[src/rtl/conv_mdc_kernel_ctrl_pkg.sv]
// Shared types and constants for the conv_mdc kernel job controller and its
// adapter link.
package conv_mdc_kernel_ctrl_pkg;

    localparam int unsigned CONV_MDC_TIMEOUT_CYC = 4096;

    typedef struct packed {
        logic start;
    } ctrl_kernel_adapter_t;

    typedef struct packed {
        logic done;
        logic ready;
        logic idle;
    } flags_kernel_adapter_t;

    typedef enum logic [2:0] {
        IDLE,
        WAIT_STRM,
        START,
        COMPUTE,
        DRAIN,
        DONE
    } kernel_ctrl_state_t;

    // States in which the kernel is expected to make progress.
    function automatic logic is_watched_state(kernel_ctrl_state_t s);
        return (s == COMPUTE) || (s == DRAIN);
    endfunction

endpackage

[src/rtl/conv_mdc_kernel_ctrl_if.sv]
// Controller <-> kernel adapter link: start command out, per-output flags back.
interface conv_mdc_kernel_ctrl_if;
    import conv_mdc_kernel_ctrl_pkg::*;

    ctrl_kernel_adapter_t  ctrl;
    flags_kernel_adapter_t flags;

    modport master (output ctrl, input flags);
    modport slave  (input ctrl, output flags);

endinterface

[src/rtl/conv_mdc_kernel_ctrl_watchdog.sv]
// Stall watchdog: counts cycles since the last load and flags expiry once
// TIMEOUT_CYC cycles have passed without a reload. TIMEOUT_CYC=0 disables it.
module conv_mdc_watchdog #(
    parameter int unsigned TO_WIDTH    = 16,
    parameter int unsigned TIMEOUT_CYC = 4096
) (
    input  logic clk_i,
    input  logic rst_i,
    input  logic load_i,
    input  logic inc_i,
    output logic expire_o
);

    localparam logic [TO_WIDTH-1:0] LIMIT = TO_WIDTH'(TIMEOUT_CYC);

    logic [TO_WIDTH-1:0] r_cnt;

    // Loading to 1 makes the count include the current cycle, so expiry lands
    // exactly TIMEOUT_CYC cycles after the reload.
    always_ff @(posedge clk_i) begin
        if (rst_i) begin
            r_cnt <= '0;
        end else if (load_i) begin
            r_cnt <= TO_WIDTH'(1);
        end else if (inc_i && (r_cnt != LIMIT)) begin
            r_cnt <= r_cnt + TO_WIDTH'(1);
        end
    end

    generate
        if (TIMEOUT_CYC == 0) begin : g_disabled
            logic w_unused_cnt;
            assign w_unused_cnt = ^r_cnt;
            assign expire_o     = 1'b0;
        end else begin : g_enabled
            assign expire_o = inc_i && (r_cnt == LIMIT);
        end
    endgenerate

endmodule

[src/rtl/conv_mdc_kernel_ctrl.sv]
// Job-level initiator for the conv_mdc kernel adapter: waits for the streamers,
// fires one start, counts done pulses against the job length, aborts on stall.
module conv_mdc_kernel_ctrl
    import conv_mdc_kernel_ctrl_pkg::*;
#(
    parameter int unsigned CNT_WIDTH   = 32,
    parameter int unsigned TIMEOUT_CYC = CONV_MDC_TIMEOUT_CYC,
    parameter int unsigned TO_WIDTH    = 16
) (
    input  logic                   clk_i,
    input  logic                   rst_i,
    input  logic                   clear_i,
    input  logic                   job_start_i,
    input  logic [CNT_WIDTH-1:0]   n_outputs_i,
    input  logic                   streamer_ready_i,
    conv_mdc_kernel_ctrl_if.master kernel_if,
    output logic                   busy_o,
    output logic                   job_done_o,
    output logic                   err_timeout_o,
    output logic [CNT_WIDTH-1:0]   out_cnt_o
);

    kernel_ctrl_state_t r_state;
    kernel_ctrl_state_t w_state_next;

    logic [CNT_WIDTH-1:0] r_len;
    logic [CNT_WIDTH-1:0] r_out_cnt;
    logic                 r_err;

    logic                 w_srst;
    logic                 w_done;
    logic                 w_idle;
    logic                 w_watched;
    logic                 w_expire;
    logic                 w_abort;
    logic                 w_last_done;
    logic [CNT_WIDTH-1:0] w_cnt_inc;
    logic                 w_start;
    logic                 w_unused_ready;

    assign w_srst         = rst_i | clear_i;
    assign w_done         = kernel_if.flags.done;
    assign w_idle         = kernel_if.flags.idle;
    assign w_unused_ready = kernel_if.flags.ready;
    assign w_watched      = is_watched_state(r_state);

    assign w_cnt_inc   = (&r_out_cnt) ? r_out_cnt : r_out_cnt + CNT_WIDTH'(1);
    assign w_last_done = w_done && (w_cnt_inc == r_len);

    // A normal DRAIN exit wins over a coincident expiry.
    assign w_abort = w_expire && !((r_state == DRAIN) && w_idle);

    // COMPUTE is only entered from START and DRAIN only on a done, so reloading
    // outside the watched states and on every done covers both state entries.
    conv_mdc_watchdog #(
        .TO_WIDTH    (TO_WIDTH),
        .TIMEOUT_CYC (TIMEOUT_CYC)
    ) u_watchdog (
        .clk_i    (clk_i),
        .rst_i    (w_srst),
        .load_i   (!w_watched || w_done),
        .inc_i    (w_watched && !w_done),
        .expire_o (w_expire)
    );

    always_ff @(posedge clk_i) begin
        if (w_srst) begin
            r_state <= IDLE;
        end else begin
            r_state <= w_state_next;
        end
    end

    always_comb begin
        w_state_next = r_state;
        unique case (r_state)
            IDLE: begin
                if (job_start_i) begin
                    w_state_next = (n_outputs_i == '0) ? DONE : WAIT_STRM;
                end
            end
            WAIT_STRM: begin
                if (streamer_ready_i) begin
                    w_state_next = START;
                end
            end
            START: begin
                w_state_next = COMPUTE;
            end
            COMPUTE: begin
                if (w_last_done) begin
                    w_state_next = DRAIN;
                end else if (w_abort) begin
                    w_state_next = DONE;
                end
            end
            DRAIN: begin
                if (w_idle || w_abort) begin
                    w_state_next = DONE;
                end
            end
            DONE: begin
                w_state_next = IDLE;
            end
            default: begin
                w_state_next = IDLE;
            end
        endcase
    end

    always_comb begin
        w_start    = (r_state == START);
        busy_o     = (r_state != IDLE);
        job_done_o = (r_state == DONE);
    end

    assign kernel_if.ctrl.start = w_start;

    always_ff @(posedge clk_i) begin
        if (w_srst) begin
            r_len     <= '0;
            r_out_cnt <= '0;
            r_err     <= 1'b0;
        end else begin
            if ((r_state == IDLE) && job_start_i) begin
                r_len     <= n_outputs_i;
                r_out_cnt <= '0;
                r_err     <= 1'b0;
            end else if (w_watched && w_done) begin
                r_out_cnt <= w_cnt_inc;
            end
            if (w_watched && w_abort) begin
                r_err <= 1'b1;
            end
        end
    end

    assign err_timeout_o = r_err;
    assign out_cnt_o     = r_out_cnt;

endmodule
[src/flat_wrapper.sv]
// flat-port wrapper written by rule: the top's interface ports become plain ports
module conv_mdc_kernel_ctrl_flat import conv_mdc_kernel_ctrl_pkg::*;
#(
    parameter int unsigned CNT_WIDTH   = 32,
    parameter int unsigned TIMEOUT_CYC = CONV_MDC_TIMEOUT_CYC,
    parameter int unsigned TO_WIDTH    = 16
)
  (clk_i, rst_i, clear_i, job_start_i, n_outputs_i, streamer_ready_i, busy_o, job_done_o, err_timeout_o, out_cnt_o, kernel_if_ctrl, kernel_if_flags);
  conv_mdc_kernel_ctrl_if kernel_if_i ();
  input  logic clk_i;
  input  logic rst_i;
  input  logic clear_i;
  input  logic job_start_i;
  input  logic [CNT_WIDTH-1:0] n_outputs_i;
  input  logic streamer_ready_i;
  output logic busy_o;
  output logic job_done_o;
  output logic err_timeout_o;
  output logic [CNT_WIDTH-1:0] out_cnt_o;
  output wire logic [$bits(kernel_if_i.ctrl)-1:0] kernel_if_ctrl;
  input wire logic [$bits(kernel_if_i.flags)-1:0] kernel_if_flags;
  assign kernel_if_ctrl = kernel_if_i.ctrl;
  assign kernel_if_i.flags = kernel_if_flags;
  conv_mdc_kernel_ctrl #(.CNT_WIDTH(CNT_WIDTH), .TIMEOUT_CYC(TIMEOUT_CYC), .TO_WIDTH(TO_WIDTH)) u_core (.clk_i(clk_i), .rst_i(rst_i), .clear_i(clear_i), .job_start_i(job_start_i), .n_outputs_i(n_outputs_i), .streamer_ready_i(streamer_ready_i), .kernel_if(kernel_if_i), .busy_o(busy_o), .job_done_o(job_done_o), .err_timeout_o(err_timeout_o), .out_cnt_o(out_cnt_o));
endmodule
[config.mk]
export PLATFORM = asap7
export DESIGN_NAME = conv_mdc_kernel_ctrl_flat
export DESIGN_NICKNAME = d
export VERILOG_FILES = /design/src/rtl/conv_mdc_kernel_ctrl_pkg.sv /design/src/rtl/conv_mdc_kernel_ctrl_if.sv /design/src/rtl/conv_mdc_kernel_ctrl_watchdog.sv /design/src/rtl/conv_mdc_kernel_ctrl.sv /design/src/flat_wrapper.sv
export SDC_FILE = /design/constraint.sdc
export NUM_CORES = 1
export LEC_CHECK = 0
export CAP_MARGIN = 20
export CORE_AREA = 1 1 13.7 13.9
export CORNER = TC
export CTS_CLUSTER_DIAMETER = 15
export CTS_CLUSTER_SIZE = 28
export DETAILED_ROUTE_END_ITERATION = 6
export DIE_AREA = 0 0 14.7 14.9
export DONT_BUFFER_PORTS = 1
export GPL_TIMING_DRIVEN = 0
export PLACE_DENSITY = 0.71
export SETUP_SLACK_MARGIN = 5.0
export SLEW_MARGIN = 20
export SYNTH_ARGS = -nofsm -noshare
export SYNTH_HDL_FRONTEND = slang
export SYNTH_SLANG_ARGS = --single-unit
export TNS_END_PERCENT = 20
[constraint.sdc]
# times in ps, capacitances in fF
create_clock -name clk_i -period 540 [get_ports clk_i]
set_clock_uncertainty 5 [all_clocks]
set_input_delay 81 -clock clk_i [delete_from_list [all_inputs] [get_ports clk_i]]
set_output_delay 81 -clock clk_i [all_outputs]
set_load 5 [all_outputs]
==> report_table.html, run 1 <==
<table>
<tr><th>Metric</th><th>Value</th></tr>
<tr><th colspan="2">STA</th></tr>
<tr><td>Setup repair after global routing missed its margin</td><td>false</td></tr>
<tr><td>Period utilisation layout</td><td>97.2%</td></tr>
<tr><td>Top achievable clock speed</td><td>1900 MHz</td></tr>
<tr><td>Max-slew violations</td><td>0</td></tr>
<tr><td>Worst hold-check slack</td><td>about 19 ps</td></tr>
<tr><td>Clock period minus final worst setup slack</td><td>525 ps</td></tr>
<tr><td>Number of setup violations in the final report</td><td>0</td></tr>
<tr><td>Max-Slew Margin vs Limit</td><td>about 73%</td></tr>
<tr><td>Post-layout worst setup margin</td><td>15.0 ps</td></tr>
<tr><td>Sum of negative setup slack</td><td>0 ps</td></tr>
<tr><td>Final-report hold violation count</td><td>0</td></tr>
<tr><td>Transition time at the pin with the least slew margin</td><td>84.9 ps</td></tr>
<tr><th colspan="2">Place</th></tr>
<tr><td>RD Place Congestion</td><td>0.612</td></tr>
<tr><td>Number of buffer cells added on primary ports</td><td>0</td></tr>
<tr><td>Total half-perimeter wirelength after legalization and detailed placement</td><td>1.34 mm</td></tr>
<tr><td>Post-detailed-placement cell area</td><td>76.4 µm²</td></tr>
<tr><td>Setup slack at placement</td><td>13.2 ps</td></tr>
<tr><th colspan="2">Critical path</th></tr>
<tr><td>Worst setup path end</td><td>u_core.r_state[1]$_SDFFE_PP0P_</td></tr>
<tr><td>Biggest fanout along the worst timing path</td><td>10</td></tr>
<tr><td>CP Capture Type</td><td>register</td></tr>
<tr><td>Crit Reg-Reg Startpoint</td><td>u_core.out_cnt_o[18]$_SDFFE_PP0P_</td></tr>
<tr><td>Arrival time at the worst endpoint</td><td>585 ps</td></tr>
<tr><td>Category of the worst setup path launch point</td><td>register</td></tr>
<tr><td>Critical path start-end classification</td><td>reg2reg</td></tr>
<tr><td>Critical register-to-register path endpoint</td><td>u_core.r_state[1]$_SDFFE_PP0P_</td></tr>
<tr><td>Beginning of the critical path</td><td>u_core.out_cnt_o[18]$_SDFFE_PP0P_</td></tr>
<tr><td>Worst path required time</td><td>600 ps</td></tr>
<tr><td>Cell count of the worst reg-to-reg path</td><td>12</td></tr>
<tr><td>Reg-to-reg slack, setup</td><td>15 ps</td></tr>
<tr><th colspan="2">Detailed routing</th></tr>
<tr><td>ANT nets after route</td><td>0</td></tr>
<tr><td>Number of vias in the routed layout</td><td>5500</td></tr>
<tr><td>Total detailed-routing wirelength</td><td>between 1.5 and 2 mm</td></tr>
<tr><td>Detail-routed via count per cell</td><td>between 7 and 8</td></tr>
<tr><td>Pre-antenna DRT Iters</td><td>4</td></tr>
<tr><td>Average wire length per cell after detail routing</td><td>approximately 2.5 µm</td></tr>
<tr><td>Initial detailed-routing violation count</td><td>roughly 180</td></tr>
<tr><td>DRC viols</td><td>0</td></tr>
<tr><th colspan="2">Clock tree</th></tr>
<tr><td>Number of buffers on the longest clock path</td><td>2</td></tr>
<tr><td>Post-CTS clock slew at the launch and capture registers of the worst setup and hold paths</td><td>29 ps</td></tr>
<tr><td>Count of H-tree levels built during CTS</td><td>3</td></tr>
<tr><td>Clock Sink Count</td><td>84</td></tr>
<tr><td>CTS root buf</td><td>BUFx4_ASAP7_75t_R</td></tr>
<tr><td>Clock tree from TritonCTS</td><td>built</td></tr>
<tr><td>Later-pin clock latency in the skew report</td><td>68 ps</td></tr>
<tr><td>Number of buffers inserted for hold repair after clock tree synthesis</td><td>0</td></tr>
<tr><td>Inserted Clock Buffers</td><td>9</td></tr>
<tr><th colspan="2">Power</th></tr>
<tr><td>Maximum VDD drop</td><td>0.00141 V</td></tr>
<tr><td>Sequential group share of total power</td><td>around half</td></tr>
<tr><td>Areal power density over the cells</td><td>4890 mW/mm²</td></tr>
<tr><td>Psw</td><td>0.000106 W</td></tr>
<tr><td>Switching power as a share of total power</td><td>between 20% and 30%</td></tr>
<tr><td>Pint</td><td>0.000279 W</td></tr>
<tr><td>Clock share of power</td><td>35.7%</td></tr>
<tr><td>Leakage power</td><td>74.7 nW</td></tr>
<tr><td>Relative contribution of combinational cells to total power</td><td>13.7%</td></tr>
<tr><th colspan="2">Global routing</th></tr>
<tr><td>Overall Global Routing Usage</td><td>9.44%</td></tr>
<tr><td>Vias in the first global route</td><td>4904</td></tr>
<tr><td>Total gr overflow</td><td>0</td></tr>
<tr><td>Largest net degree at the start of global routing</td><td>16</td></tr>
<tr><td>First-pass GRT wire length</td><td>~2.6 mm</td></tr>
<tr><th colspan="2">Synthesis</th></tr>
<tr><td>Post-Synthesis Mean Instance Area</td><td>0.126 µm²</td></tr>
<tr><td>Netlist Area Pre-Place</td><td>73.6 µm²</td></tr>
<tr><td>Count of cell types in the netlist</td><td>33</td></tr>
<tr><td>Share of flip-flops with an asynchronous set or reset after synthesis</td><td>0%</td></tr>
<tr><td>Count of state elements after synthesis</td><td>84</td></tr>
<tr><td>Synthesized netlist cell count</td><td>584</td></tr>
<tr><td>Proportion of synthesized chip area in sequential cells</td><td>33.3%</td></tr>
<tr><td>Main synth FF type</td><td>DFFHQNx1_ASAP7_75t_R</td></tr>
<tr><td>Number of nets produced by synthesis</td><td>624</td></tr>
<tr><td>Count of synthesis-stage warnings from yosys</td><td>1</td></tr>
<tr><th colspan="2">Cells and area</th></tr>
<tr><td>Diode count</td><td>0</td></tr>
<tr><td>Sequential Area</td><td>24.5 µm²</td></tr>
<tr><td>Layout-stage area growth over the synthesis result</td><td>7.09%</td></tr>
<tr><td>Multi-input combinational cell area</td><td>about 44 µm²</td></tr>
<tr><td>Count of nets after finishing</td><td>639</td></tr>
<tr><td>Share of cells above drive strength 1</td><td>roughly a third</td></tr>
<tr><td>Final cell area excluding filler cells</td><td>78.8 µm²</td></tr>
<tr><td>Filler cells</td><td>816</td></tr>
<tr><th colspan="2">Min path</th></tr>
<tr><td>Worst min-delay path startpoint</td><td>kernel_if_flags[0]</td></tr>
<tr><td>Hold crit path type</td><td>in2reg</td></tr>
<tr><th colspan="2">Floorplanning</th></tr>
<tr><td>Rows</td><td>47</td></tr>
<tr><td>Horiz. Die Dim</td><td>14.7 µm</td></tr>
<tr><td>IO Pins</td><td>76</td></tr>
<tr><td>Area of the die</td><td>roughly 220 µm²</td></tr>
<tr><td>Die Height</td><td>14.9 µm</td></tr>
<tr><td>Placeable core region</td><td>approximately 160 µm²</td></tr>
<tr><td>Effective utilization at floorplan</td><td>about 46%</td></tr>
<tr><th colspan="2">Run</th></tr>
<tr><td>Count of maximum capacitance violations</td><td>0</td></tr>
<tr><th colspan="2">Status</th></tr>
<tr><td>Result of the run</td><td>finished, final reports clean</td></tr>
</table>
## Yosys cell counts, drive strengths merged, types with 10 or more instances
library cell / number / area, µm²
DFFHQN: 84 / 24.5
INV: 56 / 2.45
NAND2: 55 / 4.81
OA211: 55 / 6.42
BUF: 37 / 2.97
AO21: 36 / 3.15
OR3: 34 / 2.97
XNOR2: 31 / 4.97
AND3: 29 / 2.54
OR4: 27 / 2.76
AND2: 18 / 1.57
OR2: 16 / 1.40
OAI21: 15 / 1.75
NOR2: 14 / 1.22
OR5: 13 / 1.52
AOI21: 10 / 1.17
XOR2: 10 / 1.60
## per-layer routing
layer / wire length, µm / vias to the layer above / track usage [%]
M2: 649 / 2940 / 21.9
M1: - / 2107 / -
M3: 755 / 385 / 17.0
M6: 0 / 0 / 0
M5: 88 / 0 / 3.89
M7: 0 / - / 0
M4: 223 / 68 / 3.69
## final cells by class
cell class	count	share of cell area, %
clock buffers	12	2.13
repair buffers	4	0.444
inverters	56	3.11
multi-input cells	407	55.4
well taps	94	3.48
flip-flops and latches	84	31.1
clock inverters	4	0.555
plain buffers	37	3.79
## cell families (layout without fill, tap and decap cells)
group | Yosys count | after routing | share of synthesized area (%)
flops | 84 | 84 | 33.3
simple gates | 220 | 220 | 27.9
xor+xnor | 41 | 41 | 8.93
buf+inv | 93 | 113 | 7.37
compound gates | 146 | 146 | 22.5
## power by group through the flow
stage               logic (W)  registers, W  clock network, W
finish              0.0000529      0.000195          0.000138
floorplan           0.0000465      0.000202                 0
global placement    0.0000520      0.000203                 0
CTS                 0.0000526      0.000195          0.000138
detailed placement  0.0000523      0.000203                 0
global route        0.0000551      0.000195          0.000144
## worst max-delay path, cell delays in order (launching register included)
cell and delay [ps]:
DFFHQNx1_ASAP7_75t_R 66, OR3x1_ASAP7_75t_R 33, BUFx2_ASAP7_75t_R 29, OR3x1_ASAP7_75t_R 49, OR3x1_ASAP7_75t_R 35, BUFx3_ASAP7_75t_R 28, NOR3x1_ASAP7_75t_R 27, XNOR2x2_ASAP7_75t_R 41
OR5x1_ASAP7_75t_R 50, OR5x1_ASAP7_75t_R 50, OR4x1_ASAP7_75t_R 44, AO21x1_ASAP7_75t_R 28, OA211x2_ASAP7_75t_R 32
## what timing repair did
| item | in CTS | in global routing |
|---|---|---|
| setup buffers | 0 | 4 |
| endpoints found under the setup margin | 0 | 2 |
| resized for setup | 0 | 1 |
## worst min-delay path by stage
stage,end,slack (ps),depth (start not counted)
3_3_place_gp,u_core.out_cnt_o[31]$_SDFFE_PP0P_,58,1
4_1_cts,u_core.err_timeout_o$_SDFFE_PP0P_,18,2
3_5_place_dp,u_core.out_cnt_o[31]$_SDFFE_PP0P_,60,1
5_1_grt,u_core.r_len[15]$_SDFFE_PP0P_,16,1
6_report,u_core.err_timeout_o$_SDFFE_PP0P_,19,2
2_1_floorplan,u_core.out_cnt_o[31]$_SDFFE_PP0P_,55,1
## through the flow
step | instances | total power, W | utilization (%)
2_1_floorplan | 584 | 0.000248 | -
3_3_place_gp | 678 | 0.000255 | 47.6
3_5_place_dp | 678 | 0.000255 | 47.6
4_1_cts | 694 | 0.000386 | 48.9
5_1_grt | 698 | 0.000394 | 49.2
6_report | 698 | 0.000385 | 49.2
## cell usage in the layout, fill, tap and decap left out, types with 13 or more instances in the layout
cell type             Yosys  final
OA211x2_ASAP7_75t_R      55     55
XNOR2x2_ASAP7_75t_R      31     31
INVx1_ASAP7_75t_R        56     56
DFFHQNx1_ASAP7_75t_R     84     84
OR3x1_ASAP7_75t_R        34     34
OR4x1_ASAP7_75t_R        27     27
BUFx2_ASAP7_75t_R        30     29
OR2x2_ASAP7_75t_R        16     16
NOR2x1_ASAP7_75t_R       14     14
OR5x1_ASAP7_75t_R        13     13
AND2x2_ASAP7_75t_R       18     18
AND3x1_ASAP7_75t_R       29     29
OAI21x1_ASAP7_75t_R      15     15
AO21x1_ASAP7_75t_R       36     36
NAND2x1_ASAP7_75t_R      55     55
## sequential cells by signal, summed over array words and instances (netlist names)
name,cells
u_core.err_timeout_o,1
u_core.out_cnt_o,32
u_core.r_len,32
u_core.r_state,3
u_core.u_watchdog.r_cnt,16
No activity file was read; power rests on OpenSTA's default activity.
==> inputs of run 2 (changes only) <==
BUFFER_PORTS_ARGS = -buffer_cell BUFx2_ASAP7_75t_R   (was not set)
CORE_AREA = 1 1 13 13.2   (was 1 1 13.7 13.9)
DIE_AREA = 0 0 14 14.2   (was 0 0 14.7 14.9)
DONT_BUFFER_PORTS = not set   (was 1)
PLACE_DENSITY = 0.82   (was 0.71)
==> report_table.html, run 2 (same netlist as run 1, synthesis figures left out) <==
<table>
<tr><th>Metric</th><th>Value</th></tr>
<tr><th colspan="2">Status</th></tr>
<tr><td>Result of the run</td><td>finished, final reports clean</td></tr>
<tr><th colspan="2">Floorplanning</th></tr>
<tr><td>Rows</td><td>44</td></tr>
<tr><td>Area of the die</td><td>199 µm²</td></tr>
<tr><td>Effective utilization at floorplan</td><td>51.9%</td></tr>
<tr><td>Placeable core region</td><td>142 µm²</td></tr>
<tr><td>Die Height</td><td>~14 µm</td></tr>
<tr><td>IO Pins</td><td>76</td></tr>
<tr><td>Horiz. Die Dim</td><td>around 14 µm</td></tr>
<tr><th colspan="2">Critical path</th></tr>
<tr><td>Cell repeated most along the worst path</td><td>OR4x1_ASAP7_75t_R</td></tr>
<tr><td>CP Capture Type</td><td>register</td></tr>
<tr><td>Ordered list of cells on the worst path</td><td>OR4x1 -&gt; OR2x2 -&gt; BUFx6f -&gt; OR4x1 -&gt; BUFx3 -&gt; OR4x1 -&gt; AO22x1 -&gt; OR5x1 -&gt; OR5x1 -&gt; OR4x1 -&gt; AO21x1 -&gt; OA211x2</td></tr>
<tr><td>Category of the worst setup path launch point</td><td>register</td></tr>
<tr><td>Crit path buffers/inverters</td><td>2</td></tr>
<tr><td>Critical-path cell with the highest stage delay</td><td>DFFHQNx1_ASAP7_75t_R</td></tr>
<tr><td>Biggest fanout along the worst timing path</td><td>10</td></tr>
<tr><td>Max stage delay on crit path</td><td>73 ps</td></tr>
<tr><td>Worst path required time</td><td>between 500 and 600 ps</td></tr>
<tr><td>Critical path start-end classification</td><td>reg2reg</td></tr>
<tr><td>Arrival time at the worst endpoint</td><td>587 ps</td></tr>
<tr><td>Category of cells accounting for the largest share of critical-path delay</td><td>simple AND/OR/NAND/NOR gates</td></tr>
<tr><th colspan="2">Detailed routing</th></tr>
<tr><td>Detail-routed via count per cell</td><td>7.79</td></tr>
<tr><td>Number of vias in the routed layout</td><td>5955</td></tr>
<tr><td>Post-route M2 wirelength</td><td>622 µm</td></tr>
<tr><td>ANT nets after route</td><td>0</td></tr>
<tr><td>DRC viols</td><td>0</td></tr>
<tr><td>Average wire length per cell after detail routing</td><td>2.21 µm</td></tr>
<tr><td>Initial detailed-routing violation count</td><td>roughly 170</td></tr>
<tr><td>Pre-antenna DRT Iters</td><td>4</td></tr>
<tr><td>Total detailed-routing wirelength</td><td>about 1.7 mm</td></tr>
<tr><td>Total length of routed M3 wires</td><td>about 800 µm</td></tr>
<tr><td>M4 wire length</td><td>208 µm</td></tr>
<tr><th colspan="2">Clock tree</th></tr>
<tr><td>Count of H-tree levels built during CTS</td><td>3</td></tr>
<tr><td>Inserted Clock Buffers</td><td>9</td></tr>
<tr><td>Number of buffers on the longest clock path</td><td>2</td></tr>
<tr><td>Later-pin clock latency in the skew report</td><td>69 ps</td></tr>
<tr><td>Clock Sink Count</td><td>84</td></tr>
<tr><td>Clock tree from TritonCTS</td><td>built</td></tr>
<tr><td>Post-CTS clock slew at the launch and capture registers of the worst setup and hold paths</td><td>29 ps</td></tr>
<tr><td>CTS root buf</td><td>BUFx4_ASAP7_75t_R</td></tr>
<tr><th colspan="2">STA</th></tr>
<tr><td>Transition time at the pin with the least slew margin</td><td>roughly 67 ps</td></tr>
<tr><td>Final-report hold violation count</td><td>0</td></tr>
<tr><td>Clock period minus final worst setup slack</td><td>527 ps</td></tr>
<tr><td>Number of setup violations in the final report</td><td>0</td></tr>
<tr><td>Sum of negative setup slack</td><td>0 ps</td></tr>
<tr><td>Max-Slew Margin vs Limit</td><td>79.1%</td></tr>
<tr><td>Period utilisation layout</td><td>approximately 98%</td></tr>
<tr><td>Worst hold-check slack</td><td>35.0 ps</td></tr>
<tr><td>Setup repair after global routing missed its margin</td><td>false</td></tr>
<tr><td>Max-slew violations</td><td>0</td></tr>
<tr><td>Post-layout worst setup margin</td><td>12.6 ps</td></tr>
<tr><td>Top achievable clock speed</td><td>1900 MHz</td></tr>
<tr><th colspan="2">Power</th></tr>
<tr><td>Leakage power</td><td>about 82 nW</td></tr>
<tr><td>Maximum VDD drop</td><td>0.00227 V</td></tr>
<tr><td>Areal power density over the cells</td><td>4660 mW/mm²</td></tr>
<tr><th colspan="2">Cells and area</th></tr>
<tr><td>Most frequent standard cell in the layout excluding fill and tap cells</td><td>BUFx2_ASAP7_75t_R</td></tr>
<tr><td>Count of placed standard cells in the final layout, fillers left out</td><td>about 760</td></tr>
<tr><td>Post-layout utilization of the core</td><td>around three fifths</td></tr>
<tr><td>Diode count</td><td>0</td></tr>
<tr><td>Share of cells above drive strength 1</td><td>39.8%</td></tr>
<tr><td>Layout-stage area growth over the synthesis result</td><td>14.6%</td></tr>
<tr><td>Count of nets after finishing</td><td>711</td></tr>
<tr><td>Top library cells by usage in the layout, fill and taps aside</td><td>102 x BUFx2_ASAP7_75t_R, 84 x DFFHQNx1_ASAP7_75t_R, 56 x INVx1_ASAP7_75t_R</td></tr>
<tr><th colspan="2">Place</th></tr>
<tr><td>RD Place Congestion</td><td>0.660</td></tr>
<tr><td>Setup slack at placement</td><td>15.7 ps</td></tr>
<tr><td>Number of buffer cells added on primary ports</td><td>73</td></tr>
<tr><td>Total half-perimeter wirelength after legalization and detailed placement</td><td>about 1.3 mm</td></tr>
<tr><td>Placed cell count</td><td>745</td></tr>
<tr><th colspan="2">Global routing</th></tr>
<tr><td>Largest net degree at the start of global routing</td><td>17</td></tr>
<tr><td>First-pass GRT wire length</td><td>2.63 mm</td></tr>
<tr><td>Total gr overflow</td><td>0</td></tr>
<tr><td>Overall Global Routing Usage</td><td>approximately a tenth</td></tr>
<tr><td>Vias in the first global route</td><td>5344</td></tr>
<tr><th colspan="2">Min path</th></tr>
<tr><td>Hold crit path type</td><td>in2reg</td></tr>
<tr><th colspan="2">Run</th></tr>
<tr><td>Count of maximum capacitance violations</td><td>0</td></tr>
</table>
==> run 2: cell types whose count changed in the layout (fill, tap and decap cells not counted), sizes merged <==
cell | previous run | this run
BUF | 53 | 124
CKINVDC | 0 | 2
INV | 60 | 59
==> run 2: where the power goes <==
| part | internal (W) | leakage (nW) | switching [W] |
|---|---|---|---|
| sequential | 0.000190 | 18.5 | 0.00000470 |
| combinational | 0.0000289 | 60.4 | 0.0000309 |
| clock | 0.0000630 | 2.83 | 0.0000754 |
| total | 0.000282 | 81.8 | 0.000111 |
==> run 2: path summary, 6_finish.rpt <==
kind | from | end | slack, ps | cells past startpoint
max reg2reg | u_core.out_cnt_o[2]$_SDFFE_PP0P_ | u_core.r_state[1]$_SDFFE_PP0P_ | 13 | 12
min reg2reg | u_core.out_cnt_o[31]$_SDFFE_PP0P_ | u_core.out_cnt_o[31]$_SDFFE_PP0P_ | 61 | 1
max | u_core.out_cnt_o[2]$_SDFFE_PP0P_ | u_core.r_state[1]$_SDFFE_PP0P_ | 13 | 12
min | kernel_if_flags[0] | u_core.err_timeout_o$_SDFFE_PP0P_ | 35 | 3
==> run 2: per-stage QoR <==
stage | area (µm²) | power, W
final | 84.3 | 0.000393
after global routing | 84.3 | 0.000402
after CTS | 84.1 | 0.000392
after detailed placement | 81.5 | 0.000262
after global placement | 81.5 | 0.000261
after floorplan | 73.6 | 0.000248
==> run 2: layout make-up <==
class | count | area, µm²
plain buffers | 37 | 2.99
clock buffers | 11 | 1.56
clock inverters | 5 | 0.991
fillers | 717 | 57.4
inverters | 56 | 2.45
multi-input cells | 407 | 43.7
flip-flops and latches | 84 | 24.5
well taps | 88 | 2.57
repair buffers | 76 | 5.58
==> run 2: worst min-delay path, stage by stage <==
cell                 delay [ps]
BUFx2_ASAP7_75t_R            14
AO21x1_ASAP7_75t_R           19
AOI21x1_ASAP7_75t_R          10
==> run 2: repair_timing <==
action,CTS,global route
gates resized for setup,0,1
hold buffers,0,0
setup buffers,0,3
setup endpoints to repair,0,2
==> run 2: per-layer routing <==
| metal | part of all wire, % | global-route usage [%] | vias up |
|---|---|---|---|
| M4 | 12 | 2.89 | 68 |
| M7 | 0 | 0 | - |
| M3 | 46 | 20.4 | 476 |
| M5 | 4.4 | 4.14 | 0 |
| M1 | - | - | 2251 |
| M2 | 37 | 23.8 | 3160 |
| M6 | 0 | 0 | 0 |
